<file path="config.mk">
export PLATFORM = asap7
export DESIGN_NAME = mem_arbiter
export DESIGN_NICKNAME = d
export VERILOG_FILES = /design/src/rtl/mem_arbiter.sv
export SDC_FILE = /design/constraint.sdc
export NUM_CORES = 1
export LEC_CHECK = 0
export BUFFER_PORTS_ARGS = -buffer_cell BUFx3_ASAP7_75t_R
export CAP_MARGIN = 20
export CELL_PAD_IN_SITES_DETAIL_PLACEMENT = 1
export CELL_PAD_IN_SITES_GLOBAL_PLACEMENT = 2
export CORE_UTILIZATION = 29
export CORNER = BC
export CTS_CLUSTER_DIAMETER = 50
export DETAILED_ROUTE_END_ITERATION = 8
export GPL_ROUTABILITY_DRIVEN = 0
export PLACE_DENSITY_LB_ADDON = 0.25
export SLEW_MARGIN = 20
export SYNTH_ARGS = -nofsm -noshare
export SYNTH_HDL_FRONTEND = slang
export SYNTH_SLANG_ARGS = --single-unit
</file>
<file path="constraint.sdc">
# times in ps, capacitances in fF
create_clock -name clk -period 410 [get_ports clk]
set_clock_uncertainty 15 [all_clocks]
set_input_delay 82 -clock clk [delete_from_list [all_inputs] [get_ports clk]]
set_output_delay 82 -clock clk [all_outputs]
set_load 0.5 [all_outputs]
</file>
<file path="src/rtl/mem_arbiter.sv">
// Two-port arbiter sharing one synchronous memory between the CPU bus and a host loader/debug port.
// One memory command per cycle; host bursts are bounded so the CPU cannot be starved.
module mem_arbiter #(
  parameter int AWIDTH    = 5,
  parameter int DWIDTH    = 8,
  parameter int MAX_BURST = 4
) (
  input  logic              clk,
  input  logic              reset,
  input  logic              cpu_req,
  input  logic              cpu_we,
  input  logic [AWIDTH-1:0] cpu_addr,
  input  logic [DWIDTH-1:0] cpu_wdata,
  output logic              cpu_gnt,
  output logic              cpu_rvalid,
  output logic [DWIDTH-1:0] cpu_rdata,
  input  logic              host_req,
  input  logic              host_we,
  input  logic [AWIDTH-1:0] host_addr,
  input  logic [DWIDTH-1:0] host_wdata,
  input  logic              host_lock,
  output logic              host_gnt,
  output logic              host_rvalid,
  output logic [DWIDTH-1:0] host_rdata,
  output logic              mem_rd,
  output logic              mem_wr,
  output logic [AWIDTH-1:0] mem_addr,
  output logic [DWIDTH-1:0] mem_wdata,
  input  logic [DWIDTH-1:0] mem_rdata
);

  localparam int CW = $clog2(MAX_BURST + 1);
  localparam logic [CW-1:0] BURST_MAX = CW'(MAX_BURST);

  typedef enum logic [1:0] {OWN_NONE, OWN_CPU, OWN_HOST} owner_t;
  typedef enum logic {LAST_CPU, LAST_HOST} last_t;

  owner_t            owner_q, owner_d;
  last_t             last_owner_q, last_owner_d;
  logic [CW-1:0]     burst_cnt_q, burst_cnt_d;
  logic              cpu_gnt_q, cpu_gnt_d;
  logic              host_gnt_q, host_gnt_d;
  logic              cpu_rvalid_q, cpu_rvalid_d;
  logic              host_rvalid_q, host_rvalid_d;
  logic              mem_rd_q, mem_rd_d;
  logic              mem_wr_q, mem_wr_d;
  logic [AWIDTH-1:0] mem_addr_q, mem_addr_d;
  logic [DWIDTH-1:0] mem_wdata_q, mem_wdata_d;

  logic cpu_elig;
  logic host_elig;

  // A port whose grant is on the bus this cycle is still holding the same request.
  assign cpu_elig  = cpu_req  && !cpu_gnt_q;
  assign host_elig = host_req && !host_gnt_q;

  always_comb begin
    owner_d       = OWN_NONE;
    last_owner_d  = last_owner_q;
    burst_cnt_d   = burst_cnt_q;
    cpu_gnt_d     = 1'b0;
    host_gnt_d    = 1'b0;
    mem_rd_d      = 1'b0;
    mem_wr_d      = 1'b0;
    mem_addr_d    = mem_addr_q;
    mem_wdata_d   = mem_wdata_q;
    cpu_rvalid_d  = mem_rd_q && (owner_q == OWN_CPU);
    host_rvalid_d = mem_rd_q && (owner_q == OWN_HOST);

    if (cpu_elig && host_elig) begin
      if (host_lock && (last_owner_q == LAST_HOST) && (burst_cnt_q < BURST_MAX)) begin
        owner_d = OWN_HOST;
      end else if (last_owner_q == LAST_HOST) begin
        owner_d = OWN_CPU;
      end else begin
        owner_d = OWN_HOST;
      end
    end else if (cpu_elig) begin
      owner_d = OWN_CPU;
    end else if (host_elig) begin
      owner_d = OWN_HOST;
    end

    case (owner_d)
      OWN_CPU: begin
        cpu_gnt_d    = 1'b1;
        mem_rd_d     = !cpu_we;
        mem_wr_d     = cpu_we;
        mem_addr_d   = cpu_addr;
        mem_wdata_d  = cpu_wdata;
        last_owner_d = LAST_CPU;
      end
      OWN_HOST: begin
        host_gnt_d   = 1'b1;
        mem_rd_d     = !host_we;
        mem_wr_d     = host_we;
        mem_addr_d   = host_addr;
        mem_wdata_d  = host_wdata;
        last_owner_d = LAST_HOST;
      end
      default: ;
    endcase

    // Burst counts only locked host grants; any CPU grant or released lock restarts it.
    if ((owner_d == OWN_CPU) || !host_lock) begin
      burst_cnt_d = '0;
    end else if ((owner_d == OWN_HOST) && (burst_cnt_q != BURST_MAX)) begin
      burst_cnt_d = burst_cnt_q + 1'b1;
    end
  end

  always_ff @(posedge clk or negedge reset) begin
    if (!reset) begin
      owner_q       <= OWN_NONE;
      last_owner_q  <= LAST_HOST;
      burst_cnt_q   <= '0;
      cpu_gnt_q     <= 1'b0;
      host_gnt_q    <= 1'b0;
      cpu_rvalid_q  <= 1'b0;
      host_rvalid_q <= 1'b0;
      mem_rd_q      <= 1'b0;
      mem_wr_q      <= 1'b0;
      mem_addr_q    <= '0;
      mem_wdata_q   <= '0;
    end else begin
      owner_q       <= owner_d;
      last_owner_q  <= last_owner_d;
      burst_cnt_q   <= burst_cnt_d;
      cpu_gnt_q     <= cpu_gnt_d;
      host_gnt_q    <= host_gnt_d;
      cpu_rvalid_q  <= cpu_rvalid_d;
      host_rvalid_q <= host_rvalid_d;
      mem_rd_q      <= mem_rd_d;
      mem_wr_q      <= mem_wr_d;
      mem_addr_q    <= mem_addr_d;
      mem_wdata_q   <= mem_wdata_d;
    end
  end

  assign cpu_gnt     = cpu_gnt_q;
  assign host_gnt    = host_gnt_q;
  assign cpu_rvalid  = cpu_rvalid_q;
  assign host_rvalid = host_rvalid_q;
  assign mem_rd      = mem_rd_q;
  assign mem_wr      = mem_wr_q;
  assign mem_addr    = mem_addr_q;
  assign mem_wdata   = mem_wdata_q;
  assign cpu_rdata   = mem_rdata;
  assign host_rdata  = mem_rdata;

endmodule

</file>
==> Word level (Yosys, flattened, before mapping) <==
Cells that the tools add are included.
{ "totals": {"register_bits": 25, "wordCells": 48} }
{ "classes": {"addsub": 1, "n_lt_le_gt_ge": 1, "eq_ne": 5, "mux": 14, "reduce_logical": 16} }
{ "op_table": {"columns": ["operator", "count"], "rows": [
  ["case mux 8 bit (2 select lines)", 1],
  ["2-to-1 mux 2 bit", 5],
  ["case mux 5 bit (2 select lines)", 1],
  ["logical AND 1 bit", 8],
  ["2-to-1 mux 3 bit", 2],
  ["case mux 1 bit (2 select lines)", 3],
  ["logical NOT 1 bit", 5],
  ["equality test 2 x 1 -> 1 bit, second input constant", 2],
  ["equality test 2 bit, second input constant", 2],
  ["nonzero test 2 bit", 2],
  ["adder 3 x 1 -> 3 bit, second input constant", 1],
  ["< comparator 3 bit, second input constant", 1],
  ["inequality test 3 bit, second input constant", 1],
  ["2-to-1 mux 1 bit", 2],
  ["logical OR 1 bit", 1]
]} }

==> Logic depth before layout (Yosys ltp) <==
Gate-level depths: netlist (run 1).
{ "logic_depth": {"depth_word": 9, "ltp_mapped": 6, "mapped_depth_nobuf": 5} }

==> Worst setup path before layout (run 1) <==
No wires, ideal clock.
{ "synth_path": {"path_kind": "input-to-reg", "startpoint": "in host_lock", "endpoint": "reg burst_cnt_q[1]", "setup_time_ps": 14.8, "arrival_ps": 171.8, "slack_ps": 208.4, "stages": 6, "path_cell_list": "AO21x2 > OAI21x1 > INVx3 > BUFx6f > NAND2x2 > AND3x2"} }
{ "synth_between": {"elab_chain_cells": 7} }
{ "synth_lines": {"columns": ["item", "line_no", "source"], "rows": [
  ["from (decl)", "21", "input logic host_lock,"],
  ["logical AND 1 bit (2 in series)", "71", "if (host_lock && (last_owner_q == LAST_HOST) && (burst_cnt_q < BURST_MAX)) begin"],
  ["2-to-1 mux 2 bit", "71", null],
  ["2-to-1 mux 2 bit", "70", "if (cpu_elig && host_elig) begin"],
  ["equality test 2 x 1 -> 1 bit or equality test 2 bit (tied branches)", "105, 107", null],
  ["logical OR 1 bit or logical AND 1 bit (tied branches)", "105, 107", null],
  ["2-to-1 mux 3 bit or nonzero test 2 bit (tied branches)", null, null],
  ["to (signal assigned)", "128", "burst_cnt_q <= burst_cnt_d;"],
  ["to (decl)", "40", "logic [CW-1:0] burst_cnt_q, burst_cnt_d;"]
]} }
Several ways; a longest one is shown, not always the timed one.
A chain may end at the register's enable or synchronous reset.

==> Final worst setup path (run 1) <==
{ "layout_path": {"startpoint": "reg cpu_gnt_q (netlist: cpu_gnt)", "endpoint": "out cpu_gnt"} }
{ "layout_lines": {"columns": ["item", "line_no", "source"], "rows": [
  ["from (decl)", "41", "logic cpu_gnt_q, cpu_gnt_d;"],
  ["from (signal assigned)", "129", "cpu_gnt_q <= cpu_gnt_d;"],
  ["to (decl)", "14", "output logic cpu_gnt,"]
]} }
No word-level cell between the ends.

==> impl_summary.md, run 1 <==
Pwr
The share of total power dissipated in combinational logic is 0.318. The total internal power is 0.125 mW. The share of total power dissipated in sequential elements is 0.471. The completed layout was analyzed and its total power is 0.186 mW. Of the total power, the clock network draws 0.211.

For this design the ratio of total power to cell area is 8180 mW/mm². The worst-case vdd ir drop is 1.43 mV. The total leakage power is 9.25 nW.

The switching power total is 0.0605 mW. Of the total power, the share spent switching nets is 0.326.

Floorplanning
The floorplan die area is 94.1 µm². The die height is between 9 and 10 µm. The die extent in x is 9.70 µm. The row count is 28.

The effective utilization at floorplan is 0.297. The area inside the core boundary is 58.0 µm². 76 I/O pins were placed.

GRT
The via count of the first global-routing pass came to between 1,000 and 1,500. The pin count of the biggest net entering global routing is 24. Across every metal layer, demand over resource in global routing totals 0.0509. The first global-routing pass estimated 623 µm of wire.

Summed over all layers, the global routing overflow is 0.

Setup path
STA classifies the critical path endpoint as an output pin. The critical path in this run is classified as reg -> out. Together, buffers and inverters on the worst path number 2. The signal on the critical path passes through INVx1 > BUFx3. The largest single stage delay on the critical path is just under 60 ps. The required time at the endpoint of the critical path is between 300 and 400 ps. For the worst setup path, the data arrival time is around 120 ps. The slowest stage of the critical path belongs to the cell DFFASRHQNx1.

On the critical path the largest part of the delay comes from flip-flops. STA classifies the critical path startpoint as a flop. Along the worst path, the maximum fanout reaches 4.

Cells and area
The count of filler cells inserted in the layout is between 300 and 400. Registers take between 8 and 9 µm². The number of cells in the finished layout apart from fillers is 229.

The final core utilization is 0.392. Leaving out fill and tap cells, the most frequent cells in the layout are 51 x BUFx3, 23 x DFFASRHQNx1, 23 x TIEHIx1, 22 x INVx1, 15 x NOR2x1. The signed area change from the synthesized netlist to the final layout is 32.0%.

The library cell used most frequently in the layout, excluding fill and tap cells, is BUFx3. The fraction of layout instances using a drive strength above 1 is 0.382. The diode insertion count for antenna repair is 0. Summing all multi-input logic gate instances after layout gives about 5.6 µm². The net count of the finished layout is 215.

Logic synthesis
Synthesis instantiated 20 different standard cells from the library. In the synthesized netlist, the number of instances is approximately 120. For this run, the number of Yosys warnings is 1.

The post-synthesis average cell area is roughly 0.15 µm². For this run, the register share of the synthesized area comes to 0.507. The count of state elements after synthesis is 23. The post-synthesis instance area is roughly 17 µm².

Timing
For the pin with the worst max-slew slack, the measured transition is 114 ps. The worst hold slack across all endpoints is 26.4 ps. The final-report hold violation count is 0. The final setup violation count is 0. The max-slew violation count is 0. The relative slew slack is 0.644.

Of the available clock period, the critical path in the final layout requires 0.540. The clock period could shrink to roughly 220 ps. Adding up every negative setup slack in the final design gives 0 ps. Setup repair after global routing left no endpoint under its margin. Based on the critical path, the design can be clocked at up to around 4500 MHz.

Clock network
The clock-pin slew reported for the worst setup and hold paths after clock tree synthesis is 30 ps. After clock tree synthesis, the flow added hold-fix buffers numbering 0. The cell at the root of the clock tree is BUFx2. The total of cells resized after clock tree synthesis is 0. CTS built an H-tree with a depth of 1. Buffers inserted during clock tree synthesis total 3.

Once the clock tree was built, the setup fixing pass inserted 0 buffers. Counting every sink on the clock net gives 23. The later pin in the worst-skew pair is clocked with a latency of between 30 and 40 ps.

The deepest clock path buffer count is 2. TritonCTS built the clock tree.

Route
The final wirelength is 376 µm. The first routing iteration left 52 violations. The antenna violation net count after detailed routing is 0. Summing over every cut layer, the via total after detailed routing is 1,217. The pre-antenna-repair detailed-routing pass consisted of 3 iterations. The remaining routing DRC violations is 0. After detailed routing, the average wire length per cell comes to approximately 1.6 µm. Dividing the detail-routed via count by the number of cells gives 5.31.

Min path
The worst hold path belongs to the class reg -> reg.

Placed design
Buffers placed on the I/O ports in this run total 51. The placed wire-length estimate is 295 µm. The number of placed instances, taps included is 225.

Flow run
The max-cap check violation count is 0.

Status
The run finished with clean final reports.
[power groups by stage]
| stage | logic [mW] | registers (mW) | clock network [mW] |
|---|---|---|---|
| 2_1_floorplan | 0.0374 | 0.0883 | 0 |
| 3_3_place_gp | 0.0592 | 0.0895 | 0 |
| 3_5_place_dp | 0.0598 | 0.0895 | 0 |
| 4_1_cts | 0.0599 | 0.0877 | 0.0398 |
| 5_1_grt | 0.0627 | 0.0883 | 0.0424 |
| 6_report | 0.0590 | 0.0877 | 0.0392 |
[area by class of cell]
class,count,area share
Tap cell,56,0.0719
Multi-Input combinational cell,49,0.245
Sequential cell,23,0.384
Clock buffer,4,0.0128
Inverter,23,0.0456
Timing Repair Buffer,51,0.196
Tie cell,23,0.0443
[sequential cells by signal, indices dropped and copies added (netlist names)]
name          flops
burst_cnt_q       3
cpu_gnt           1
cpu_rvalid        1
host_gnt          1
host_rvalid       1
last_owner_q      1
mem_addr          5
mem_rd            1
mem_wdata         8
mem_wr            1
[per-stage QoR]
stage / worst slack (ps) / instance area [µm²]
detailed placement: 179 / 22.4
finish: 189 / 22.7
CTS: 188 / 22.7
global route: 184 / 22.7
floorplan: 208 / 18.2
global placement: 181 / 22.4
[worst paths after layout]
path | start | to | slack (ps) | depth (start not counted)
setup / recovery | cpu_gnt$_DFF_PN0_ | cpu_gnt | 189 | 2
hold / removal | last_owner_q$_DFFE_PN1P_ | last_owner_q$_DFFE_PN1P_ | 26 | 1
setup reg to reg | burst_cnt_q[2]$_DFFE_PN0P_ | burst_cnt_q[0]$_DFFE_PN0P_ | 215 | 5
hold reg to reg | last_owner_q$_DFFE_PN1P_ | last_owner_q$_DFFE_PN1P_ | 26 | 1
max in group asynchronous | reset | last_owner_q$_DFFE_PN1P_ | 316 | 1
min in group asynchronous | reset | burst_cnt_q[0]$_DFFE_PN0P_ | 31 | 1
[per-layer routing]
metal  GRT usage  wire length, µm
M6       0.00410                2
M5        0.0251               28
M3        0.0913              157
M4        0.0291               39
M7             0                0
M2         0.104              148
[cells in the mapped netlist, drive strengths merged]
cell | number | area [µm²]
DFFASRHQN | 23 | 8.72
INV | 23 | 1.04
BUF | 21 | 1.84
NOR2 | 15 | 1.31
AO221 | 13 | 1.90
AND3 | 4 | 0.365
OA21 | 4 | 0.408
OAI21 | 3 | 0.350
AO21 | 2 | 0.190
AO22 | 2 | 0.262
AOI21 | 2 | 0.233
NAND2 | 2 | 0.292
AND2 | 1 | 0.146
OA211 | 1 | 0.117
TIEHI | 1 | 0.0437
[logic make-up after synthesis]
logic type / Yosys count / share of synthesized area
flops: 23 / 0.507
other cells: 1 / 0.00254
compound gates: 27 / 0.201
buf+inv: 44 / 0.167
simple gates: 22 / 0.123
Power figures use the tool's default switching activity.
==> run 2: changes to the inputs <==
--- a/config.mk
+++ b/config.mk
@@ -9,7 +9,7 @@
 export CAP_MARGIN = 20
 export CELL_PAD_IN_SITES_DETAIL_PLACEMENT = 1
 export CELL_PAD_IN_SITES_GLOBAL_PLACEMENT = 2
-export CORE_UTILIZATION = 29
+export CORE_UTILIZATION = 24
 export CORNER = BC
 export CTS_CLUSTER_DIAMETER = 50
 export DETAILED_ROUTE_END_ITERATION = 8
==> constraint.sdc (replaced) <==
# times in ps, capacitances in fF
create_clock -name clk -period 185 [get_ports clk]
set_clock_uncertainty 15 [all_clocks]
set_input_delay 37 -clock clk [delete_from_list [all_inputs] [get_ports clk]]
set_output_delay 37 -clock clk [all_outputs]
set_load 0.5 [all_outputs]
==> impl_summary.md, run 2 (same netlist as run 1, synthesis figures left out) <==
Timing
Adding up every negative setup slack in the final design gives 0 ps. The final-report hold violation count is 0. The least setup slack across all paths after layout is 7.18 ps.

The upper clock frequency limit is 5620 MHz. The smallest clock period supported by the final layout is computed as 178 ps. The max-slew violation count came to 0. The slew at the pin with the worst max-slew slack is 76.5 ps. The final setup violation count is 0.

Setup repair after global routing left no endpoint under its margin. The final critical-path share of the clock period is 0.961. The relative slew slack is 0.761.

Floorplanning
Measured along the x axis, the die boundary spans roughly 10 µm. The area inside the core boundary is 70.5 µm². For this configuration, the core starts out at a cell density of 0.244. The die height is 10.5 µm. The I/O pin total is 76. The row count is 31. The floorplan die area is 110 µm².

Pwr
The fraction of power consumed by combinational cells is 0.353. Of the total power, the share spent switching nets is 0.321. The total internal power is 0.293 mW. The worst-case vdd ir drop is 3.03 mV. The completed layout was analyzed and its total power is 0.432 mW. The power per standard cell area is roughly 17,000 mW/mm². The share of total power dissipated in the clock network is 0.198.

Summed over all nets, the switching power comes to approximately 0.14 mW. The total leakage power is 11.1 nW. The relative contribution of sequential cells to total power is 0.449.

GRT
The via count of the first global-routing pass is 1,437. The first-pass GRT wire length is 686 µm. The pin count of the biggest net entering global routing is 17.

After global routing the overflow that remains totals 0. The combined global-route utilization of all metal layers is 0.0493.

Clock network
The root buffer cell chosen for the clock tree is BUFx2. The total of cells resized after clock tree synthesis is 0. After clock tree synthesis, the clock-pin slew on the worst setup and hold paths is 27 ps.

The clock latency on the worst-skew pair is 35 ps. CTS saw 23 sinks. In this run the number of H-tree levels came out at 1.

The CTS tree is done. In this run the deepest clock path goes through 2 buffers. In this run, CTS created clock tree buffers numbering 3.

Setup path
The required time at the endpoint of the critical path is 194 ps. Data arrives at the worst endpoint at 186 ps. The worst setup path is captured at a flop. The type of element launching the critical path is a flop. The worst setup path category is reg -> reg. The top fanout value on the critical path is 12.

Status
The flow ran to the end, and the final reports show no timing, DRC or antenna violations.

Route
The count of vias placed by the detailed router is 1,390. Summed over all layers, the routed wires come to 428 µm. After detailed routing, the number of remaining DRC violations is 0. The antenna violation net count after detailed routing is 0. After detailed routing, the average wire length per cell comes to 1.58 µm. The starting DRC count in detailed routing is 52. The via count normalized by instance count is 5.13. The number of optimization iterations in the first detailed-route pass is 2.

Cells and area
The library cells used most frequently in the layout, excluding fill and tap cells, are 53 x BUFx3, 36 x BUFx2, 23 x DFFASRHQNx1, 23 x TIEHIx1, 22 x INVx1. The register with the most flip-flops in the layout has 8 of them. The number of antenna diodes in the final layout is 0.

Leaving out fill and tap cells, the most frequent cell in the layout is BUFx3. The final core utilization is 0.364. The fraction of layout instances using a drive strength above 1 is 0.488. The layout has ~440 filler cells. Relative to the synthesized area, the layout overhead comes to 49.3%. The number of nets in the final layout is 251.

The finished layout holds 271 standard cells, fillers aside.

Placed design
The number of buffers inserted by port buffering is 51. Summed over all nets, the half-perimeter wirelength after detailed placement is a little over 300 µm. In this run, placement finished with an instance count of 234.

At the placement stage, the worst setup path has a slack of about 7.5 ps.

Min path
The min-delay analysis places its worst path in the category in -> reg.

Flow run
The max-cap check violation count is 0.
-- run 2: final timing paths --
path | cells after the start | slack (ps) | start | to
worst max-delay path | 5 | 7 | cpu_gnt$_DFF_PN0_ | mem_addr[3]$_DFFE_PN0P_
min in group asynchronous | 4 | 12 | reset | mem_addr[3]$_DFFE_PN0P_
worst min-delay path | 3 | 7 | cpu_we | mem_wr$_DFF_PN0_
max in group asynchronous | 5 | 97 | reset | mem_wdata[6]$_DFFE_PN0P_
worst max register to register | 5 | 7 | cpu_gnt$_DFF_PN0_ | mem_addr[3]$_DFFE_PN0P_
worst min register to register | 1 | 26 | last_owner_q$_DFFE_PN1P_ | last_owner_q$_DFFE_PN1P_
-- run 2: cell type report --
class | instances | area (µm²) | share of cell area
Inverter | 23 | 1.04 | 0.0403
Timing Repair Buffer | 87 | 7.26 | 0.283
Tap cell | 62 | 1.81 | 0.0704
Sequential cell | 23 | 8.72 | 0.339
Clock buffer | 4 | 0.292 | 0.0114
Multi-Input combinational cell | 49 | 5.57 | 0.217
Tie cell | 23 | 1.01 | 0.0392
-- run 2: metal layers --
layer	routed length [µm]	vias to the layer above	part of all wire	track usage
M7	0	-	0	0
M6	1	0	0.0023	0.00117
M5	23	6	0.054	0.0164
M4	44	42	0.10	0.0265
M3	195	82	0.46	0.0988
M2	164	734	0.38	0.0990
M1	-	526	-	-
-- run 2: power groups by stage --
stage	clock, mW	sequential [mW]	combinational (mW)
after detailed placement	0	0.198	0.138
after floorplan	0	0.196	0.0828
after global routing	0.0940	0.196	0.162
after CTS	0.0885	0.194	0.153
after global placement	0	0.198	0.136
final	0.0854	0.194	0.153
-- run 2: timing repair --
| item | in CTS | in global routing |
|---|---|---|
| hold endpoints to repair | 38 | 7 |
| setup endpoints to repair | 0 | 8 |
| setup buffers | 0 | 1 |
| hold buffers | 31 | 1 |
-- run 2: metrics by stage --
step | hold WS [ps] | cell area [µm²]
after floorplan | -3.79 | 18.2
after global routing | 4.11 | 25.7
final | 7.29 | 25.7
after detailed placement | 25.9 | 23.0
after CTS | 0.00232 | 25.5
after global placement | 24.7 | 23.0
-- run 2: critical path, stage by stage, from the launching register on --
cell	delay [ps]
DFFASRHQNx1	58
NAND2x2	17
OAI21x1	16
INVx3	17
BUFx6f	19
AO221x1	21
==> run 3: changes to the inputs <==
--- a/config.mk
+++ b/config.mk
@@ -9,6 +9,7 @@
 export CAP_MARGIN = 20
 export CELL_PAD_IN_SITES_DETAIL_PLACEMENT = 1
 export CELL_PAD_IN_SITES_GLOBAL_PLACEMENT = 2
+export CORE_ASPECT_RATIO = 0.8
 export CORE_UTILIZATION = 24
 export CORNER = BC
 export CTS_CLUSTER_DIAMETER = 50
==> impl_summary.md, run 3 (same netlist as run 1, synthesis figures left out) <==
Setup path
Walking the worst path, the cells encountered are NAND2x2 > OAI21x1 > INVx3 > BUFx4f > AO221x1. Data on the critical path is required at its endpoint by around 190 ps. The worst setup path is launched from a flop. The arrival time at the worst endpoint is 185 ps. Of all nets on the critical path, the largest fanout is 16. The critical path's top delay family is flip-flops. The endpoint class of the critical path is a flop. In this design, the stage delay of the slowest critical-path cell is roughly 58 ps. For this design, the slowest cell found on the critical path is DFFASRHQNx1. Together, buffers and inverters on the worst path number 2. The worst setup path category is reg -> reg.

Status
The flow ran to the end, and the final reports show no timing, DRC or antenna violations.

Placed design
The placed wire-length estimate is 304 µm. The number of buffers inserted by port buffering is between 50 and 60. Once placement completed, the tool counted placed cells totaling between 200 and 250.

Clock network
CTS built an H-tree with a depth of 1. The longest clock path from root to sink contains 2 buffers. The number of setup buffers added after CTS is 0. Clock tree synthesis found a total of 23 sinks. The CTS tree is done. Clock-pin slew was measured on the worst setup and hold paths at 28 ps. The clock latency on the worst-skew pair is 35 ps. The number of buffers inserted during clock tree synthesis is 3.

The cell at the root of the clock tree is BUFx2.

Cells and area
The number of nets in the final layout is 251. The signed area change from the synthesized netlist to the final layout is 47.5%. 0 antenna diodes ended up in the layout. The fraction of layout instances using a drive strength above 1 is 0.488.

The filler cells instantiated in the layout total 421. In the layout the commonest cells are 55 x BUFx3, 35 x BUFx2, 23 x DFFASRHQNx1, 23 x TIEHIx1, 22 x INVx1. The number of cells in the finished layout apart from fillers is between 200 and 300. The leading cell type in the layout, fill and taps excluded is BUFx3. The flip-flop count of the largest register, all copies and words added is 8. At the end of the flow the core is filled with cells to 0.371.

Timing
Derived from the worst setup path, the maximum achievable clock frequency is 5630 MHz. The final setup violation count is 0. Setup repair after global routing left no endpoint under its margin.

The final-report hold violation count is 0. The relative slew slack is 0.749. The final total negative setup slack is 0 ps. Counting I/O delays and the setup requirement, the final critical path takes 178 ps. The worst hold slack across all endpoints is around 3.3 ps. The max-slew violation count was 0. For the pin with the worst max-slew slack, the measured transition is between 80 and 90 ps. The final critical-path share of the clock period is 0.960.

GRT
Entering global routing, the biggest net connects 17 pins. The combined global-route utilization of all metal layers is 0.0478. The first-pass GRT wire length is 658 µm. The total overflow left after global routing is 0. The via count of the first global-routing pass came to 1,444.

Floorplanning
The row count is 27. The effective utilization at floorplan is 0.251. The die covers 110 µm².

The area inside the core boundary is 68.5 µm². In this run the vertical extent of the chip is 9.57 µm. The die extent in x is between 10 and 15 µm. The I/O pin total is 76.

Pwr
The power per standard cell area is 16,900 mW/mm². VDD sags by at most 3.42 mV. For this design the static power due to leakage is 11.1 nW.

Route
The first TritonRoute pass finished after 2 iterations. After detailed routing, the number of remaining DRC violations is 0. The via count normalized by instance count is around 5.3. The final wirelength is approximately 420 µm. In this run the top signal layer used is M5. The antenna violation net count after detailed routing is 0.

Dividing the detail-routed wire length by the instance count gives around 1.6 µm. In the final routing, the length of wire on M2 measures about 170 µm. The routed length on M4 is 18 µm. The routed length on M3 is a little under 200 µm. Detailed routing inserted a total of about 1,400 vias. The starting DRC count in detailed routing is 46.

Flow run
The max-cap check violation count is 0.

Min path
The kind of path behind the tightest hold check is in -> async.
## run 3: changes by cell type in the layout (fill, tap and decap cells not counted)
cell / delta
BUFx2: -1
BUFx3: +2
BUFx4f: +1
BUFx6f: -2
## run 3: through the flow
stage / cell area (µm²) / setup WS (ps) / power [mW]
after floorplan: 18.2 / 8.19 / 0.279
after global placement: 22.8 / 13.5 / 0.334
after detailed placement: 22.8 / 11.0 / 0.336
after CTS: 25.4 / 4.44 / 0.435
after global routing: 25.4 / 2.21 / 0.448
final: 25.4 / 7.43 / 0.430
## run 3: cell type report
cell class / instances / area (µm²) / share of cell area
clock buffer: 4 / 0.292 / 0.0115
inverter: 23 / 1.04 / 0.0408
multi-input combinational: 49 / 5.57 / 0.219
sequential: 23 / 8.72 / 0.343
tap: 54 / 1.57 / 0.0620
tie: 23 / 1.01 / 0.0396
timing repair buffer: 87 / 7.19 / 0.283
## run 3: report_power, final
| part | total, mW | internal (mW) | switching (mW) |
|---|---|---|---|
| registers | 0.194 | 0.173 | 0.0200 |
| logic | 0.152 | 0.0899 | 0.0618 |
| clock network | 0.0844 | 0.0291 | 0.0554 |
## run 3: what timing repair did
| action | 4_1_cts | 5_1_grt |
|---|---|---|
| hold buffers | 31 | 0 |
| hold endpoints to repair | 38 | 0 |
| setup endpoints to repair | 0 | 5 |
| resized for setup | 0 | 1 |
## run 3: worst register-to-register path, stage delays in order, from the launching register on
cell and delay (ps):
DFFASRHQNx1 58, NAND2x2 17, OAI21x1 13, INVx3 13
BUFx4f 23, AO221x1 26
## run 3: path summary, 6_finish.rpt
| path | start | to | slack [ps] | depth (start not counted) |
|---|---|---|---|---|
| worst max-delay path | cpu_gnt$_DFF_PN0_ | mem_wdata[3]$_DFFE_PN0P_ | 7 | 5 |
| worst min-delay path | reset | mem_wdata[1]$_DFFE_PN0P_ | 3 | 3 |
| worst max register to register | cpu_gnt$_DFF_PN0_ | mem_wdata[3]$_DFFE_PN0P_ | 7 | 5 |
| worst min register to register | last_owner_q$_DFFE_PN1P_ | last_owner_q$_DFFE_PN1P_ | 26 | 1 |
| max in group asynchronous | reset | mem_wr$_DFF_PN0_ | 110 | 4 |
| min in group clk | cpu_we | mem_wr$_DFF_PN0_ | 7 | 3 |
## run 3: per-layer routing
| layer | vias to the layer above | global-route usage |
|---|---|---|
| M3 | 74 | 0.0932 |
| M7 | - | 0 |
| M1 | 526 | - |
| M2 | 735 | 0.0998 |
| M5 | 0 | 0.0300 |
| M6 | 0 | 0 |
| M4 | 58 | 0.0119 |
